--- config.mk ---
export PLATFORM = ihp-sg13g2
export DESIGN_NAME = pipeline_ctrl
export DESIGN_NICKNAME = d
export VERILOG_FILES = /design/src/rtl/pipeline_pkg.sv /design/src/rtl/hazard_detect.sv /design/src/rtl/pipeline_ctrl.sv
export SDC_FILE = /design/constraint.sdc
export NUM_CORES = 1
export LEC_CHECK = 0
export BUFFER_PORTS_ARGS = -buffer_cell sg13g2_buf_2
export CAP_MARGIN = 30
export CELL_PAD_IN_SITES_DETAIL_PLACEMENT = 1
export CELL_PAD_IN_SITES_GLOBAL_PLACEMENT = 1
export CORE_AREA = 18 18 81 84
export CTS_BUF_LIST = sg13g2_buf_8
export CTS_CLUSTER_SIZE = 6
export DETAILED_ROUTE_END_ITERATION = 8
export DIE_AREA = 0 0 99 102
export GPL_ROUTABILITY_DRIVEN = 0
export GPL_TIMING_DRIVEN = 0
export PLACE_DENSITY_LB_ADDON = 0.1
export REMOVE_ABC_BUFFERS = 1
export SLEW_MARGIN = 20
export SYNTH_ARGS = -nofsm -noshare
export SYNTH_HDL_FRONTEND = slang
export SYNTH_SLANG_ARGS = --single-unit
--- constraint.sdc ---
create_clock -name clk -period 2.6 [get_ports clk]
set_clock_uncertainty 0.15 [all_clocks]
set_input_delay 0.26 -clock clk [delete_from_list [all_inputs] [get_ports clk]]
set_output_delay 0.26 -clock clk [all_outputs]
set_load 0.1 [all_outputs]
--- src/rtl/pipeline_pkg.sv ---
// Shared types and constants for the five-stage pipeline control unit.
package pipeline_pkg;

  typedef enum logic [1:0] {
    HOLD     = 2'd0,
    RUN      = 2'd1,
    MEM_WAIT = 2'd2
  } ctrl_state_t;

  localparam logic [4:0] REG_ZERO = 5'd0;

  // Bits needed to hold max_val; never below 2 so a one-hot "1" constant can be built.
  function automatic int unsigned cnt_width(input int unsigned max_val);
    int unsigned w;
    w = 2;
    for (int i = 2; i < 32; i++) begin
      if ((max_val >> i) != 32'd0) begin
        w = i + 1;
      end else begin
        w = w;
      end
    end
    return w;
  endfunction

endpackage

--- src/rtl/hazard_detect.sv ---
// Load-use hazard comparator: flags an IF/ID instruction that reads the
// destination of the load currently in ID/EX. Register 0 never hazards.
module hazard_detect
  import pipeline_pkg::*;
(
  input  logic [4:0] fd_rs,
  input  logic [4:0] fd_rt,
  input  logic       fd_uses_rt,
  input  logic       de_mem_read,
  input  logic [4:0] de_dst_reg,
  output logic       lu_stall
);

  logic rs_match;
  logic rt_match;

  assign rs_match = (de_dst_reg == fd_rs);
  assign rt_match = fd_uses_rt & (de_dst_reg == fd_rt);
  assign lu_stall = de_mem_read & (de_dst_reg != REG_ZERO) & (rs_match | rt_match);

endmodule

--- src/rtl/pipeline_ctrl.sv ---
// Pipeline control unit: warm-up hold, load-use stall, MEM-stage redirect and
// data-memory freeze. Optional counters enabled by PIPELINE_CTRL_PERF_EN.
module pipeline_ctrl
  import pipeline_pkg::*;
#(
  parameter int unsigned RESET_HOLD_CYCLES = 2,
  parameter int unsigned MEM_TIMEOUT       = 255
) (
  input  logic        clk,
  input  logic        reset_n,
  input  logic [4:0]  fd_rs,
  input  logic [4:0]  fd_rt,
  input  logic        fd_uses_rt,
  input  logic        de_mem_read,
  input  logic [4:0]  de_dst_reg,
  input  logic        em_redirect,
  input  logic        mem_req,
  input  logic        mem_ack,
  output logic        pc_wren,
  output logic        fd_wren,
  output logic        de_wren,
  output logic        em_wren,
  output logic        mw_wren,
  output logic        fd_flush,
  output logic        de_flush,
  output logic        em_flush,
  output logic        pc_sel_branch,
  output logic        mem_timeout
`ifdef PIPELINE_CTRL_PERF_EN
  ,
  output logic [31:0] stall_cycles,
  output logic [31:0] flush_events
`endif
);

  localparam int unsigned WAIT_W = cnt_width(MEM_TIMEOUT);
  localparam logic [WAIT_W-1:0] WAIT_MAX  = WAIT_W'(MEM_TIMEOUT);
  localparam logic [WAIT_W-1:0] WAIT_ONE  = {{(WAIT_W-1){1'b0}}, 1'b1};
  localparam logic [WAIT_W-1:0] WAIT_ZERO = {WAIT_W{1'b0}};
  localparam logic [3:0]        HOLD_LAST = 4'(RESET_HOLD_CYCLES - 1);

  ctrl_state_t       state;
  ctrl_state_t       state_next;
  logic [3:0]        hold_cnt;
  logic [3:0]        hold_cnt_next;
  logic [WAIT_W-1:0] wait_cnt;
  logic [WAIT_W-1:0] wait_cnt_next;
  logic              timeout_flag;
  logic              timeout_next;
  logic              mem_stall;
  logic              lu_stall;

  hazard_detect u_hazard_detect (
    .fd_rs      (fd_rs),
    .fd_rt      (fd_rt),
    .fd_uses_rt (fd_uses_rt),
    .de_mem_read(de_mem_read),
    .de_dst_reg (de_dst_reg),
    .lu_stall   (lu_stall)
  );

  // State, hold/wait counters and the sticky timeout flag.
  always_ff @(posedge clk or negedge reset_n) begin
    if (!reset_n) begin
      state        <= HOLD;
      hold_cnt     <= 4'd0;
      wait_cnt     <= WAIT_ZERO;
      timeout_flag <= 1'b0;
    end else begin
      state        <= state_next;
      hold_cnt     <= hold_cnt_next;
      wait_cnt     <= wait_cnt_next;
      timeout_flag <= timeout_next;
    end
  end

  // Next-state and control outputs; MEM_WAIT with ack behaves exactly like RUN.
  always_comb begin
    state_next    = state;
    hold_cnt_next = hold_cnt;
    wait_cnt_next = wait_cnt;
    mem_stall     = 1'b0;
    pc_wren       = 1'b0;
    fd_wren       = 1'b0;
    de_wren       = 1'b0;
    em_wren       = 1'b0;
    mw_wren       = 1'b0;
    fd_flush      = 1'b0;
    de_flush      = 1'b0;
    em_flush      = 1'b0;
    pc_sel_branch = 1'b0;

    case (state)
      HOLD: begin
        wait_cnt_next = WAIT_ZERO;
        if (hold_cnt == HOLD_LAST) begin
          state_next    = RUN;
          hold_cnt_next = 4'd0;
        end else begin
          hold_cnt_next = hold_cnt + 4'd1;
        end
      end
      RUN, MEM_WAIT: begin
        if (state == MEM_WAIT) begin
          mem_stall = ~mem_ack;
        end else begin
          mem_stall = mem_req & ~mem_ack;
        end

        if (mem_stall) begin
          state_next = MEM_WAIT;
          if (state == RUN) begin
            wait_cnt_next = WAIT_ONE;
          end else if (wait_cnt != WAIT_MAX) begin
            wait_cnt_next = wait_cnt + WAIT_ONE;
          end else begin
            wait_cnt_next = wait_cnt;
          end
        end else begin
          state_next    = RUN;
          wait_cnt_next = WAIT_ZERO;
          pc_wren       = 1'b1;
          fd_wren       = 1'b1;
          de_wren       = 1'b1;
          em_wren       = 1'b1;
          mw_wren       = 1'b1;
          // A redirect flushes the hazarding instructions, so it masks load-use.
          if (em_redirect) begin
            pc_sel_branch = 1'b1;
            fd_flush      = 1'b1;
            de_flush      = 1'b1;
            em_flush      = 1'b1;
          end else if (lu_stall) begin
            pc_wren  = 1'b0;
            fd_wren  = 1'b0;
            de_flush = 1'b1;
          end else begin
            pc_sel_branch = 1'b0;
          end
        end
      end
      default: begin
        state_next    = HOLD;
        hold_cnt_next = 4'd0;
        wait_cnt_next = WAIT_ZERO;
      end
    endcase

    timeout_next = timeout_flag | (wait_cnt_next == WAIT_MAX);
  end

  assign mem_timeout = timeout_flag;

`ifdef PIPELINE_CTRL_PERF_EN
  // Performance counters; free-running, wrap modulo 2^32.
  always_ff @(posedge clk or negedge reset_n) begin
    if (!reset_n) begin
      stall_cycles <= 32'd0;
      flush_events <= 32'd0;
    end else begin
      if ((state != HOLD) && !pc_wren) begin
        stall_cycles <= stall_cycles + 32'd1;
      end else begin
        stall_cycles <= stall_cycles;
      end
      if (pc_sel_branch) begin
        flush_events <= flush_events + 32'd1;
      end else begin
        flush_events <= flush_events;
      end
    end
  end
`endif

endmodule

==> out/results.ini, run 1 <==
[global_route]
vias_in_the_first_global_route=962
grt_start_max_net_pins=9
grt_antenna_before_repair=0
grt_first_pass_wirelength_mm=5.745
gr_ovfl_total=0
grt_util_all_layers_pct=5.423

[floorplan]
die_h_um=102
placement_rows=17
coreArea_sq_um=4010
floorplan.die_area_sq_um=10100
boundaryPins=32
floorplan.tapcells=0
chipWidth_um=99
initial_utilization_pct=41.72

[cells_and_area]
antennaDiodeCount=0
synth_to_layout_area_growth_pct=22.45
finish.net_count=167
finish.cell_count_without_fillers=144
drive_gt1_share_pct=25.00
mostFrequentLayoutCells=31 x sg13g2_buf_2, 15 x sg13g2_dfrbpq_1, 11 x sg13g2_xor2_1
final_common_cell=sg13g2_buf_2
finish.instance_area_sq_um=2048

[route]
route.final.wire_length_mm=3.558
detail_route.iter0.violations=48
via_per_inst=5.965
total_number_of_vias=859
wl_per_cell_um=24.71
final_antenna_net_count=0
drt_pre_antenna_iters=4
drc=0

[flow_run]
reported_max_cap_violation_count=0

[critical_path]
setup.worst_path.start=state[0]$_DFFE_PN0P_
worst-path-max-fanout=8
cell_with_the_most_instances_on_the_worst_path=sg13g2_buf_1
timing.rr.start=wait_cnt[0]$_DFF_PN0_
max_stage_delay_ns=0.21
worst-endpoint-arrival_ns=1.37
critical-path-slowest-cell=sg13g2_buf_2
worst_ep_required_time_ns=2.19
crit_type=reg2out
cp-end-kind=output pin
timing.critical_path.cells=buf_1, buf_1, nor2b_1, a22oi_1, inv_1, and2_1, buf_2
path_delay_family=buffers and inverters
critical_path.n_buffers_inverters=4
timing.critical_path.from_type=register

[cts]
ctsRootBufferMaster=sg13g2_buf_8
cts_hold_repair.buffers=0
clk_pin_slew_ns=0.02
post_cts.resized_instances=0
cts_max_path_buffers=2
tritoncts.num_buffers=5
clock-sinks=15
cts_tree=done
worstSkewPairLatency_ns=0.14
post_cts.repair.setup_buffers=0
cts_htree_levels=2

[sta]
finalCriticalPeriod_ns=1.784
rsz_0062_raised_after_global_routing=no
worstMarginPinSlew_ns=0.2691
hold_ws_ns=0.1145
timing.final.ws_setup_ns=0.8156
finalCritPeriodShare_pct=68.63
report.final.setup_viol=0
count_of_endpoints_failing_hold_in_the_final_timing_report=0
achievable-frequency_mhz=560.4
number_of_max_fanout_violations_in_the_final_report=0
maxSlewHeadroom_pct=89.27
finalMaxSlewViolations=0

[synth]
postSynthRegisterBits=15
yosys.cell_types.count=22
synth_warnings=1
post_synth_inst_count=110
syn_area_per_cell_sq_um=15.21
synth.cell_area_sq_um=1673
seq_area_frac_synth_pct=43.93

[worst_hold_path]
hold_class=in2reg
worst_hold_startpoint=mem_ack

[power]
design_power_total_mw=0.9106
p_per_area_nw_per_um2=444.5
vdd.ir_drop.worst_uv=3039
power.leakage_nw=120.5

[placed_design]
post-place-ws_ns=0.9446
half_perimeter_wire_length_of_the_detailed_placement_result_mm=2.890
dpl-instance-area_sq_um=1925
place.port_buffers=31
numPlacedInstances=138

[run_status]
status=completed

[cells by family after synthesis]
logic type             after synthesis  synth area share [%]
buffers and inverters               11                 4.881
flip-flops                          15                 43.93
XOR/XNOR                            13                 11.28
AO/OA/AOI/OAI                       25                 14.85
AND/OR/NAND/NOR                     46                 25.06
[worst reg2reg max path, delay by kind of cell (launching register included)]
family / cells / stage delay (ns)
DFF: 1 / 0.23
and+or+nand+nor: 3 / 0.64
AOI/OAI and AO/OA: 2 / 0.39
[flip-flops by register name, summed over array words and instances, names as in the netlist]
register	count
mem_timeout	1
wait_cnt	8
hold_cnt	4
state	2
[path summary, 6_finish.rpt]
check	slack [ns]	to	depth (start not counted)
max in group asynchronous	1.62	hold_cnt[3]$_DFFE_PN0N_	3
worst min-delay path	0.11	state[1]$_DFFE_PN0P_	2
min in group asynchronous	0.39	wait_cnt[0]$_DFF_PN0_	2
worst max register to register	1.07	mem_timeout$_DFF_PN0_	5
worst min register to register	0.13	mem_timeout$_DFF_PN0_	1
worst max-delay path	0.82	de_flush	7
[cell usage after synthesis, drive strengths merged]
master | count | area share [%]
dfrbpq | 15 | 44
xor2 | 11 | 9.5
o21ai | 10 | 5.4
a21oi | 8 | 4.3
buf | 8 | 3.9
nand3 | 7 | 3.8
nor2 | 7 | 3.0
nor2b | 7 | 3.8
nor3 | 6 | 3.3
nand2 | 5 | 2.2
nand2b | 4 | 2.2
a21o | 3 | 2.3
a22oi | 3 | 1.9
and2 | 3 | 1.6
inv | 3 | 0.98
nor4 | 3 | 2.0
and4 | 2 | 1.7
xnor2 | 2 | 1.7
a221oi | 1 | 0.87
nand4 | 1 | 0.65
or4 | 1 | 0.87
[layout make-up]
cell class	count	area (sq um)
clock buffers	5	117.9
clock inverters	1	5.443
fillers	280	1961
inverters	3	16.33
multi-input cells	84	856.4
flip-flops and latches	15	734.8
repair buffers	36	317.5
[where the power goes]
group | total [mW] | switching (mW) | internal (mW)
Combinational | 0.345 | 0.263 | 0.0823
Sequential | 0.358 | 0.0124 | 0.345
Clock | 0.208 | 0.0658 | 0.142
Total | 0.911 | 0.341 | 0.570
[metal layers]
metal,wire length [um],global-route usage [%]
Metal2,1909,13.40
Metal3,1601,8.621
Metal4,47,0.1410
Metal5,0,0
[per-stage QoR]
stage,utilization (%),TNS [ns]
after floorplan,-,-0.4431
after global placement,47.10,0
after detailed placement,48.01,0
after CTS,51.09,0
after global routing,51.09,0
final,51.09,0
Power figures use the tool's default switching activity.
==> run 2: changes to the inputs <==
--- a/config.mk
+++ b/config.mk
@@ -5,15 +5,15 @@
 export SDC_FILE = /design/constraint.sdc
 export NUM_CORES = 1
 export LEC_CHECK = 0
+export ABC_AREA = 1
 export BUFFER_PORTS_ARGS = -buffer_cell sg13g2_buf_2
 export CAP_MARGIN = 30
 export CELL_PAD_IN_SITES_DETAIL_PLACEMENT = 1
 export CELL_PAD_IN_SITES_GLOBAL_PLACEMENT = 1
-export CORE_AREA = 18 18 81 84
+export CORE_UTILIZATION = 40
 export CTS_BUF_LIST = sg13g2_buf_8
 export CTS_CLUSTER_SIZE = 6
 export DETAILED_ROUTE_END_ITERATION = 8
-export DIE_AREA = 0 0 99 102
 export GPL_ROUTABILITY_DRIVEN = 0
 export GPL_TIMING_DRIVEN = 0
 export PLACE_DENSITY_LB_ADDON = 0.1
==> constraint.sdc (replaced) <==
create_clock -name clk -period 1.7 [get_ports clk]
set_clock_uncertainty 0.15 [all_clocks]
set_input_delay 0.17 -clock clk [delete_from_list [all_inputs] [get_ports clk]]
set_output_delay 0.17 -clock clk [all_outputs]
set_load 0.1 [all_outputs]
==> out/results.ini, run 2 <==
[power]
design_power_total_mw=1.616
power_dissipated_by_switching_net_loads_mw=0.6750
vdd.ir_drop.worst_uv=5842
pwr-share-seq_pct=37.5
fraction_of_power_consumed_by_the_clock_network_pct=19.8
comb_power_share_pct=42.7
p_per_area_nw_per_um2=762.3
p_int_mw=0.9405
power.leakage_nw=106.7
switching_share_of_power_pct=41.78

[cts]
clock-sinks=15
ctsRootBufferMaster=sg13g2_buf_8
clk_pin_slew_ns=0.02
cts_htree_levels=2
worstSkewPairLatency_ns=0.14
cts_max_path_buffers=2
tritoncts.num_buffers=5
cts_tree=done

[flow_run]
reported_max_cap_violation_count=0

[synth]
synth_warnings=1
postSynthRegisterBits=15
post_synth_inst_count=128
synth.cell_area_sq_um=1718
synthTopCellsByCount=24 x sg13g2_inv_1, 18 x sg13g2_nor2_1, 15 x sg13g2_dfrbpq_1
synthFlopType=sg13g2_dfrbpq_1
syn_area_per_cell_sq_um=13.42
yosys.cell_count.top_type=sg13g2_inv_1
top_cells_by_area_in_the_synthesized_netlist=sg13g2_dfrbpq_1 43%, sg13g2_inv_1 7.6%, sg13g2_nor2_1 7.6%
yosysTopAreaCellShare_pct=42.77
synth_top_cell_by_area=sg13g2_dfrbpq_1
yosys.cell_types.count=19
seq_area_frac_synth_pct=42.77

[cells_and_area]
finish.net_count=185
mostFrequentLayoutCells=30 x sg13g2_buf_2, 24 x sg13g2_inv_1, 17 x sg13g2_nor2_1
multi_input_area_sq_um=827.4
final-seq-area_sq_um=734.8
antennaDiodeCount=0
final_common_cell=sg13g2_buf_2
finish.cell_count_without_fillers=162
synth_to_layout_area_growth_pct=23.34
largest_register_ffs=8
top_regs=wait_cnt x8, hold_cnt x4, state x2
regMostFlops=wait_cnt
drive_gt1_share_pct=29.63
filler_cell_count=296

[critical_path]
cp-end-kind=output pin
worst-path-max-fanout=7
timing.critical_path.from_type=register
crit_type=reg2out
worst_ep_required_time_ns=1.38
worst-endpoint-arrival_ns=1.21

[sta]
timing.setup.tns_ns=0
count_of_endpoints_failing_hold_in_the_final_timing_report=0
finalCritPeriodShare_pct=90.08
rsz_0062_raised_after_global_routing=no
finalCriticalPeriod_ns=1.531
worstMarginPinSlew_ns=0.2474
number_of_max_fanout_violations_in_the_final_report=0
hold_ws_ns=0.1045
report.final.setup_viol=0
maxSlewHeadroom_pct=90.13
achievable-frequency_mhz=653.0
finalMaxSlewViolations=0

[placed_design]
numPlacedInstances=156
place.port_buffers=31
half_perimeter_wire_length_of_the_detailed_placement_result_mm=3.123

[floorplan]
die_h_um=100.5
initial_utilization_pct=43.52
floorplan.tapcells=0
coreArea_sq_um=3948
placement_rows=16
floorplan.die_area_sq_um=10110
boundaryPins=32
chipWidth_um=100.5

[global_route]
grt_start_max_net_pins=9
gr_ovfl_total=0
vias_in_the_first_global_route=973
grt_first_pass_wirelength_mm=6.192
grt_antenna_before_repair=0
grt_util_all_layers_pct=5.922

[route]
total_number_of_vias=866
detail_route.wirelength.metal2_mm=2.257
detail_route.iter0.violations=45
wl_per_cell_um=22.85
route.final.wire_length_mm=3.701
route.metal3.wl_mm=1.423
wl_metal4_um=13
drc=0
drt_pre_antenna_iters=4
via_per_inst=5.346
final_antenna_net_count=0

[run_status]
status=completed

[worst_hold_path]
hold_class=in2reg

run 2: final timing paths:
| path | depth (start not counted) | slack, ns | to | startpoint |
|---|---|---|---|---|
| setup / recovery | 9 | 0.17 | de_flush | state[1]$_DFFE_PN0P_ |
| hold / removal | 4 | 0.10 | wait_cnt[5]$_DFF_PN0_ | mem_ack |
| setup reg to reg | 8 | 0.25 | mem_timeout$_DFF_PN0_ | wait_cnt[0]$_DFF_PN0_ |
| hold reg to reg | 2 | 0.16 | mem_timeout$_DFF_PN0_ | mem_timeout$_DFF_PN0_ |
| max in group asynchronous | 3 | 0.82 | hold_cnt[3]$_DFFE_PN0N_ | reset_n |
| min in group asynchronous | 2 | 0.28 | state[1]$_DFFE_PN0P_ | reset_n |
run 2: repair_timing:
action / in CTS / in global routing
setup buffers: 0 / 0
setup endpoints to repair: 1 / 6
pin swaps: 0 / 0
hold buffers: 0 / 0
gates resized for setup: 2 / 2
run 2: power by group through the flow:
stage	sequential (mW)	clock, mW	combinational [mW]
2_1_floorplan	0.599	0	0.462
3_3_place_gp	0.606	0	0.664
3_5_place_dp	0.609	0	0.680
4_1_cts	0.605	0.326	0.686
5_1_grt	0.612	0.344	0.731
6_report	0.606	0.319	0.690
run 2: per-layer routing:
metal | global-route usage, % | part of all wire, % | vias up
Metal1 | - | - | 485
Metal2 | 16.53 | 61 | 373
Metal3 | 8.215 | 38 | 6
Metal4 | 0 | 0.35 | 2
Metal5 | 0 | 0.16 | -
run 2: cells by family (layout without fill, tap and decap cells):
logic type             count (synthesis)  count (layout)  synth area share (%)
AO/OA/AOI/OAI                         16              16                 8.659
XOR/XNOR                              10              10                 8.448
buffers and inverters                 29              63                 9.715
flip-flops                            15              15                 42.77
AND/OR/NAND/NOR                       58              58                 30.41
run 2: area by class of cell:
type / count / share of cell area, %
Multi-Input combinational cell: 84 / 39.04
Sequential cell: 15 / 34.67
Timing Repair Buffer: 33 / 14.21
Inverter: 24 / 6.250
Clock buffer: 5 / 5.565
Clock inverter: 1 / 0.2568
run 2: through the flow:
| step | instance area [sq um] | worst slack [ns] | utilization [%] |
|---|---|---|---|
| after floorplan | 1682 | -3.662 | - |
| after global placement | 1963 | 0.1497 | 49.72 |
| after detailed placement | 1978 | 0.09301 | 50.09 |
| after CTS | 2108 | 0.04099 | 53.40 |
| after global routing | 2119 | 0.01365 | 53.68 |
| final | 2119 | 0.1686 | 53.68 |
run 2: worst max-delay path, stage by stage (launching register included):
cell             delay (ns)
sg13g2_dfrbpq_1        0.19
sg13g2_inv_1           0.06
sg13g2_nor3_2          0.05
sg13g2_inv_2           0.08
sg13g2_o21ai_1         0.10
sg13g2_nor2_2          0.11
sg13g2_inv_1           0.08
sg13g2_nor2_1          0.13
sg13g2_a21o_1          0.11
sg13g2_buf_4           0.17
==> run 3: changes to the inputs <==
--- a/config.mk
+++ b/config.mk
@@ -17,6 +17,7 @@
 export GPL_ROUTABILITY_DRIVEN = 0
 export GPL_TIMING_DRIVEN = 0
 export PLACE_DENSITY_LB_ADDON = 0.1
+export RECOVER_POWER = 50
 export REMOVE_ABC_BUFFERS = 1
 export SLEW_MARGIN = 20
 export SYNTH_ARGS = -nofsm -noshare
==> out/results.ini, run 3 (same netlist as run 2, synthesis figures left out) <==
[run_status]
status=completed

[cts]
cts_max_path_buffers=2
cts_htree_levels=2
worstSkewPairLatency_ns=0.14
clock-sinks=15
cts_tree=done
clk_pin_slew_ns=0.02
tritoncts.num_buffers=5
post_cts.repair.setup_buffers=0
cts_hold_repair.buffers=0
ctsRootBufferMaster=sg13g2_buf_8

[floorplan]
floorplan.die_area_sq_um=10110
die_h_um=100.5
chipWidth_um=100.5
placement_rows=16
coreArea_sq_um=3948
floorplan.tapcells=0
initial_utilization_pct=43.52
boundaryPins=32

[power]
power_dissipated_by_switching_net_loads_mw=0.6747
pwr-share-seq_pct=37.5
design_power_total_mw=1.615
comb_power_share_pct=42.7
p_int_mw=0.9405
p_per_area_nw_per_um2=762.9
vdd.ir_drop.worst_uv=5842
power.leakage_nw=106.7
fraction_of_power_consumed_by_the_clock_network_pct=19.8
switching_share_of_power_pct=41.77

[cells_and_area]
mostFrequentLayoutCells=29 x sg13g2_buf_2, 24 x sg13g2_inv_1, 17 x sg13g2_nor2_1
top_regs=wait_cnt x8, hold_cnt x4, state x2
final_common_cell=sg13g2_buf_2
regMostFlops=wait_cnt
synth_to_layout_area_growth_pct=23.23
largest_register_ffs=8
antennaDiodeCount=0
drive_gt1_share_pct=29.01
finish.cell_count_without_fillers=162
finish.net_count=185

[sta]
timing.setup.tns_ns=0
rsz_0062_raised_after_global_routing=no
worstMarginPinSlew_ns=0.4193
number_of_max_fanout_violations_in_the_final_report=0
timing.final.ws_setup_ns=0.1686
achievable-frequency_mhz=653.0
finalCritPeriodShare_pct=90.08
finalCriticalPeriod_ns=1.531
finalMaxSlewViolations=0
maxSlewHeadroom_pct=83.28
count_of_endpoints_failing_hold_in_the_final_timing_report=0
report.final.setup_viol=0

[critical_path]
cell_with_the_most_instances_on_the_worst_path=sg13g2_inv_1
timing.critical_path.cells=inv_1, nor3_2, inv_2, o21ai_1, nor2_2, inv_1, nor2_1, a21o_1, buf_4
path_delay_family=buffers and inverters
worst-endpoint-arrival_ns=1.21
timing.critical_path.from_type=register
max_stage_delay_ns=0.19
worst_ep_required_time_ns=1.38
ff2ff_setup_slack_ns=0.25
cp-end-kind=output pin
critical-path-slowest-cell=sg13g2_dfrbpq_1
critical_path.n_buffers_inverters=4
worst-path-max-fanout=7
crit_type=reg2out

[route]
drt_pre_antenna_iters=4
route.final.wire_length_mm=3.694
total_number_of_vias=867
drc=0
detail_route.iter0.violations=45
wl_per_cell_um=22.80
final_antenna_net_count=0
via_per_inst=5.352

[global_route]
gr-max-usage-layer=Metal2
grt_start_max_net_pins=9
gr_ovfl_total=0
vias_in_the_first_global_route=973
grt_first_pass_wirelength_mm=6.192
metal3_usage_pct=8.215
global_routing_metal4_resource_utilization_pct=0
grt_antenna_before_repair=0
grt_util_all_layers_pct=5.922
global_route.usage.metal2_pct=16.53

[flow_run]
reported_max_cap_violation_count=0

[placed_design]
numPlacedInstances=156
post-place-ws_ns=0.09301
half_perimeter_wire_length_of_the_detailed_placement_result_mm=3.123
place.port_buffers=31

[worst_hold_path]
hold_class=in2reg

run 3: changes by cell type in the layout (fill, tap and decap cells not counted):
cell          delta
sg13g2_buf_1     +1
sg13g2_buf_2     -1
run 3: metal layers:
metal   wire length, um  vias to the layer above  part of all wire [%]
Metal5                6                        -                  0.16
Metal4               13                        2                  0.35
Metal3             1430                        6                    39
Metal2             2244                      374                    61
Metal1                -                      485                     -
run 3: per-stage QoR:
stage                     hold slack [ns]  utilization, %  instance area, sq um
final                              0.1045           53.63                  2117
after detailed placement           0.1513           50.09                  1978
after global placement             0.1255           49.72                  1963
after CTS                          0.1175           53.40                  2108
after global routing               0.1179           53.63                  2117
after floorplan                    0.1170               -                  1682
run 3: final timing paths:
check / endpoint / from / depth (start not counted)
worst max-delay path: de_flush / state[1]$_DFFE_PN0P_ / 9
worst min-delay path: wait_cnt[5]$_DFF_PN0_ / mem_ack / 4
worst max register to register: mem_timeout$_DFF_PN0_ / wait_cnt[0]$_DFF_PN0_ / 8
worst min register to register: mem_timeout$_DFF_PN0_ / mem_timeout$_DFF_PN0_ / 2
max in group asynchronous: hold_cnt[3]$_DFFE_PN0N_ / reset_n / 3
min in group asynchronous: state[1]$_DFFE_PN0P_ / reset_n / 2
run 3: power by group through the flow:
stage          clock network [mW]  registers [mW]  logic [mW]
5_1_grt                     0.344           0.612       0.731
4_1_cts                     0.326           0.605       0.686
6_report                    0.319           0.606       0.690
2_1_floorplan                   0           0.599       0.462
3_5_place_dp                    0           0.609       0.680
3_3_place_gp                    0           0.606       0.664
run 3: tightest hold or removal path, delay by kind of cell:
family | cells | cell delay (ns)
buffers and inverters | 2 | 0.10
AND/OR/NAND/NOR | 2 | 0.09
run 3: area by class of cell:
| type | count | area (sq um) |
|---|---|---|
| clock buffer | 5 | 117.9 |
| clock inverter | 1 | 5.443 |
| fill | 297 | 1831 |
| inverter | 24 | 132.5 |
| multi-input combinational | 84 | 827.4 |
| sequential | 15 | 734.8 |
| timing repair buffer | 33 | 299.4 |
run 3: timing repair:
action	CTS	global route
setup endpoints to repair	1	6
cloned	0	0
hold endpoints to repair	0	0
pin swaps	0	0
gates resized for setup	2	2
